**config.mk**
```make
export PLATFORM = ihp-sg13g2
export DESIGN_NAME = btn_debouncer
export DESIGN_NICKNAME = d
export VERILOG_FILES = /design/src/rtl/btn_debouncer.sv
export SDC_FILE = /design/constraint.sdc
export NUM_CORES = 1
export LEC_CHECK = 0
export BUFFER_PORTS_ARGS = -buffer_cell sg13g2_buf_2
export CAP_MARGIN = 10
export CORE_MARGIN = 22
export CORE_UTILIZATION = 45
export DETAILED_ROUTE_END_ITERATION = 7
export PLACE_DENSITY = 0.65
export SETUP_SLACK_MARGIN = 0.02
export SYNTH_ARGS = -nofsm -noshare
export SYNTH_HDL_FRONTEND = slang
export SYNTH_SLANG_ARGS = --single-unit
```
**constraint.sdc**
```tcl
create_clock -name clk -period 1.6 [get_ports clk]
set_clock_uncertainty 0.05 [all_clocks]
set_input_delay 0.16 -clock clk [delete_from_list [all_inputs] [get_ports clk]]
set_output_delay 0.16 -clock clk [all_outputs]
set_load 0.03 [all_outputs]
```
**src/rtl/btn_debouncer.sv**
```systemverilog
`default_nettype none
// ============================================================================
// Module      : btn_debouncer
// Description : Two-flop synchroniser followed by a per-button stability
//               counter; an output bit follows its input only after the
//               synchronised level has differed for DEB_CYCLES cycles.
// Revision    : 1.0 - initial release
// ============================================================================
module btn_debouncer #(
    parameter int WIDTH      = 4,
    parameter int DEB_CYCLES = 16
) (
    input  logic             clk,
    input  logic             R,
    input  logic [WIDTH-1:0] din,
    output logic [WIDTH-1:0] dout
);

    localparam int CNT_W = (DEB_CYCLES > 2) ? $clog2(DEB_CYCLES) : 1;
    localparam logic [CNT_W-1:0] C_CNT_LAST = CNT_W'(DEB_CYCLES - 1);
    localparam logic [CNT_W-1:0] C_CNT_ONE  = CNT_W'(1);

    logic [WIDTH-1:0] r_sync1;
    logic [WIDTH-1:0] r_sync2;

    always_ff @(posedge clk) begin
        if (R) begin
            r_sync1 <= '0;
            r_sync2 <= '0;
        end else begin
            r_sync1 <= din;
            r_sync2 <= r_sync1;
        end
    end

    for (genvar i = 0; i < WIDTH; i++) begin : g_bit
        logic [CNT_W-1:0] r_cnt;
        logic             r_db;

        always_ff @(posedge clk) begin
            if (R) begin
                r_cnt <= '0;
                r_db  <= 1'b0;
            end else if (r_sync2[i] == r_db) begin
                r_cnt <= '0;
            end else if (r_cnt == C_CNT_LAST) begin
                r_db  <= r_sync2[i];
                r_cnt <= '0;
            end else begin
                r_cnt <= r_cnt + C_CNT_ONE;
            end
        end

        assign dout[i] = r_db;
    end

endmodule
`default_nettype wire

```
* Word-level counts from Yosys, hierarchy flattened *
Cells that the tools add are included.

cells by class
  eq/ne operators = 8
  add/subtract/negate cells = 4
  bitwise operators = 4
  reduce and logical (&&, ||, !) cells = 8

operators with widths
  cell                                          number
  adder 4 x 1 -> 4 bit (second input constant)  4
  == test 4 bit (second input constant)         4
  OR reduction 3 bit                            4
  AND reduction 2 bit                           4
  == test 1 bit                                 4
  inverter 1 bit                                4

storage, ports and cells
  bits in registers = 28
  output and inout bits = 4
  input bits = 6

* Longest topological paths before layout *
  word-level depth = 3
  gate-level depth with buffers = 3
  gate-level depth less buffers = 3

* Worst setup path before layout *
No wires, ideal clock.

  path kind = register to register
  from = reg g_bit[1].r_cnt[0]
  to = reg g_bit[1].r_db
  setup time = 0.124 ns
  clock period less this slack = 0.727 ns
  path slack = 0.873 ns
  arrival = 0.552 ns
  data required time = 1.426 ns
  cell stages (with the launch flop) = 4
  path through = dfrbpq_1 nand4_1 mux2_1 nor2b_1

on the way
  word-level cells in the longest chain between the ends = 2

RTL lines
  what                           RTL line  source
  start: declaration             37        logic [CNT_W-1:0] r_cnt;
  start signal: assignment       50        r_cnt <= r_cnt + C_CNT_ONE;
  == test 4 bit                  46        end else if (r_cnt == C_CNT_LAST) begin
  AND reduction 2 bit (no line)  --
  end signal: assignment         47        r_db <= r_sync2[i];
  end: declaration               38        logic r_db;

Every way passes these cells.
A chain may end at the register's enable or synchronous reset.

* Worst setup path in the final report *
Same ends and word-level chain as after synthesis.

==> impl_results.md <==
* GP Congestion at between 0.4 and 0.5
* PwrDens at slightly below 500 mW/mm²
* Fin crit period at 801 ps
* P_leak at 132 nW
* First drt pass iteration count at 3
* ANT cells at 0
* WL/cell at 17.0 µm
* Post-Syn Area per Cell at 21.3 µm²
* Top Layer Used: Metal3
* Setup ws final at 799 ps
* Synthesized area at 0.00209 mm²
* Worst Setup End Kind: flip-flop
* DRT Metal2 WL at roughly 1400 µm
* Period utilization at 50.1%
* Detailed-route vias per instance at 4.48
* Final Hold Viols at 0
* Filler cells at between 200 and 250
* Synth cell types at 12
* DR vias at 609
* Ports at 10
* Syn Inst Count at 98
* Worst slew pin tran at between 100 and 150 ps
* Total GRT Usage at about 2.8%
* Largest net degree at the start of global routing at 9
* PortBufs at 9
* Clock Sink Count at 28
* Nets@finish at 144
* Type of origin of the critical path: flip-flop
* CTS clock-pin slew for the worst setup and hold paths at 70 ps
* Post-cts resize count at 0
* Critical Path RT at 1640 ps
* Die area at ~0.013 mm²
* Seq/Total Area, Yosys at between 60% and 70%
* Max-fanout violation count at 0
* Gr ovfl total at 0
* Rel. slew slack at between 90% and 100%
* Initial Util at 48.1%
* Tapcell count at 0
* FMAX at 1250 MHz
* Maximum VDD drop at 2840 µV
* Setup violations, final at 0
* Setup_tns at 0 ps
* Core area at 0.00435 mm²
* Commonest non-fill, non-tap cells in the layout: dfrbpq_1 (28), tiehi (28), nor2_1 (16)
* RSZ-0062 raised after global routing: no
* Slowest CP cell: dfrbpq_1
* # H-tree levels at 2
* Synthesis-to-finish area growth at 14.4%
* Root buf cell: buf_2
* CP cell instances: nand4_1 > mux2_1 > nor2b_1
* Critical path's largest stage delay at 250 ps
* Critical path arrival at 840 ps
* CTS Buf Count at 5
* Worst slack, placed at 801 ps
* Routed wl Metal4 at 0 µm
* Vias in the first global route at 669
* Share of cells above drive strength 1 at 10.3%
* Post-DRT Antenna Nets at 0
* Status: completed
* Max cap viols at 0
* # DRC at 0
* CTS tree: built
* Die width at 112 µm
* Die Span Y at between 100 and 150 µm
* Class of the worst hold path: in2reg
* Post-CTS Setup Inserts at 0
* Critical path class: reg2reg
* Ys Warns at 1
* Seq cells post-synth at 28
* Clock Latency Late Sink at about 200 ps
* Flop-to-flop setup slack at 800 ps
* DR WL Metal3 at 956 µm
* Post-DP HPWL at between 1500 and 2000 µm
* Post-cts hold buffer count at 0
* Initial antenna violation count at 0
* Slew Viols, Final at 0
* Iteration-0 DRC Markers at 33
* First-pass GRT wire length at 3790 µm
* Standard-cell rows at 17
* CP max FO at 5
* Final wirelength at 2310 µm
* Clock Path Buffers at 2
## state kept, by name, summed over array words and instances, names as in the netlist
signal and cells:
r_sync2 4, r_sync1 4, g_bit.r_db 4, g_bit.r_cnt 16
## Yosys cell counts
master / number / area share (%)
buf_1: 5 / 1.7
nand3_1: 4 / 1.7
xor2_1: 12 / 8.3
nor2b_1: 12 / 5.2
tiehi: 1 / 0.35
nor2_1: 16 / 5.6
nand2_1: 4 / 1.4
nand2b_1: 4 / 1.7
xnor2_1: 4 / 2.8
dfrbpq_1: 28 / 66
mux2_1: 4 / 3.5
nand4_1: 4 / 2.1
## per-layer routing
layer / GRT usage [%] / up-vias
Metal1: - / 382
Metal2: 7.26 / 227
Metal3: 4.40 / 0
Metal4: 0 / 0
Metal5: 0 / -
## final timing paths
check                                    start                         end  cells after the start
hold / removal                               R  g_bit[1].r_db$_SDFFE_PP0P_                      2
hold reg to reg          r_sync1[0]$_SDFF_PP0_       r_sync2[0]$_SDFF_PP0_                      1
setup reg to reg  g_bit[1].r_cnt[0]$_SDFF_PP0_  g_bit[1].r_db$_SDFFE_PP0P_                      3
setup / recovery  g_bit[1].r_cnt[0]$_SDFF_PP0_  g_bit[1].r_db$_SDFFE_PP0P_                      3
## critical path: cells and delay by family, from the launching register on
family / cells / cell delay (ps)
flops: 1 / 250
mux: 1 / 160
simple gates: 2 / 230
## report_power, final
group / switching, mW / internal [mW]
logic: 0.0146 / 0.0121
registers: 0.00429 / 0.949
clock network: 0.130 / 0.0630
## cell families (layout without fill, tap and decap cells)
kind of cell              after synthesis  after routing  share of synthesized area [%]
xor gates and xnor gates               16             16                           11.1
DFF                                    28             28                           65.6
buffers and inverters                   5             16                           1.74
muxes                                   4              4                           3.47
and+or+nand+nor                        44             44                           17.7
other                                   1             28                          0.347
## final cells by class
class | instances | area [µm²] | share of cell area, %
Sequential cell | 28 | 1370 | 57.4
Multi-Input combinational cell | 64 | 675 | 28.2
Tie cell | 28 | 203 | 8.50
Timing Repair Buffer | 11 | 96.2 | 4.02
Clock buffer | 5 | 45.4 | 1.90
## per-stage QoR
stage               util (%)  area (µm²)  instances  hold slack [ps]  total power, mW
floorplan                  -        2290        125              163            0.991
global placement        53.9        2350        131              198            0.999
detailed placement      53.9        2350        131              203            0.999
CTS                     55.0        2390        136             32.0             1.18
global route            55.0        2390        136             12.6             1.20
finish                  55.0        2390        136             34.3             1.17
(Power assumes the default switching activity.)
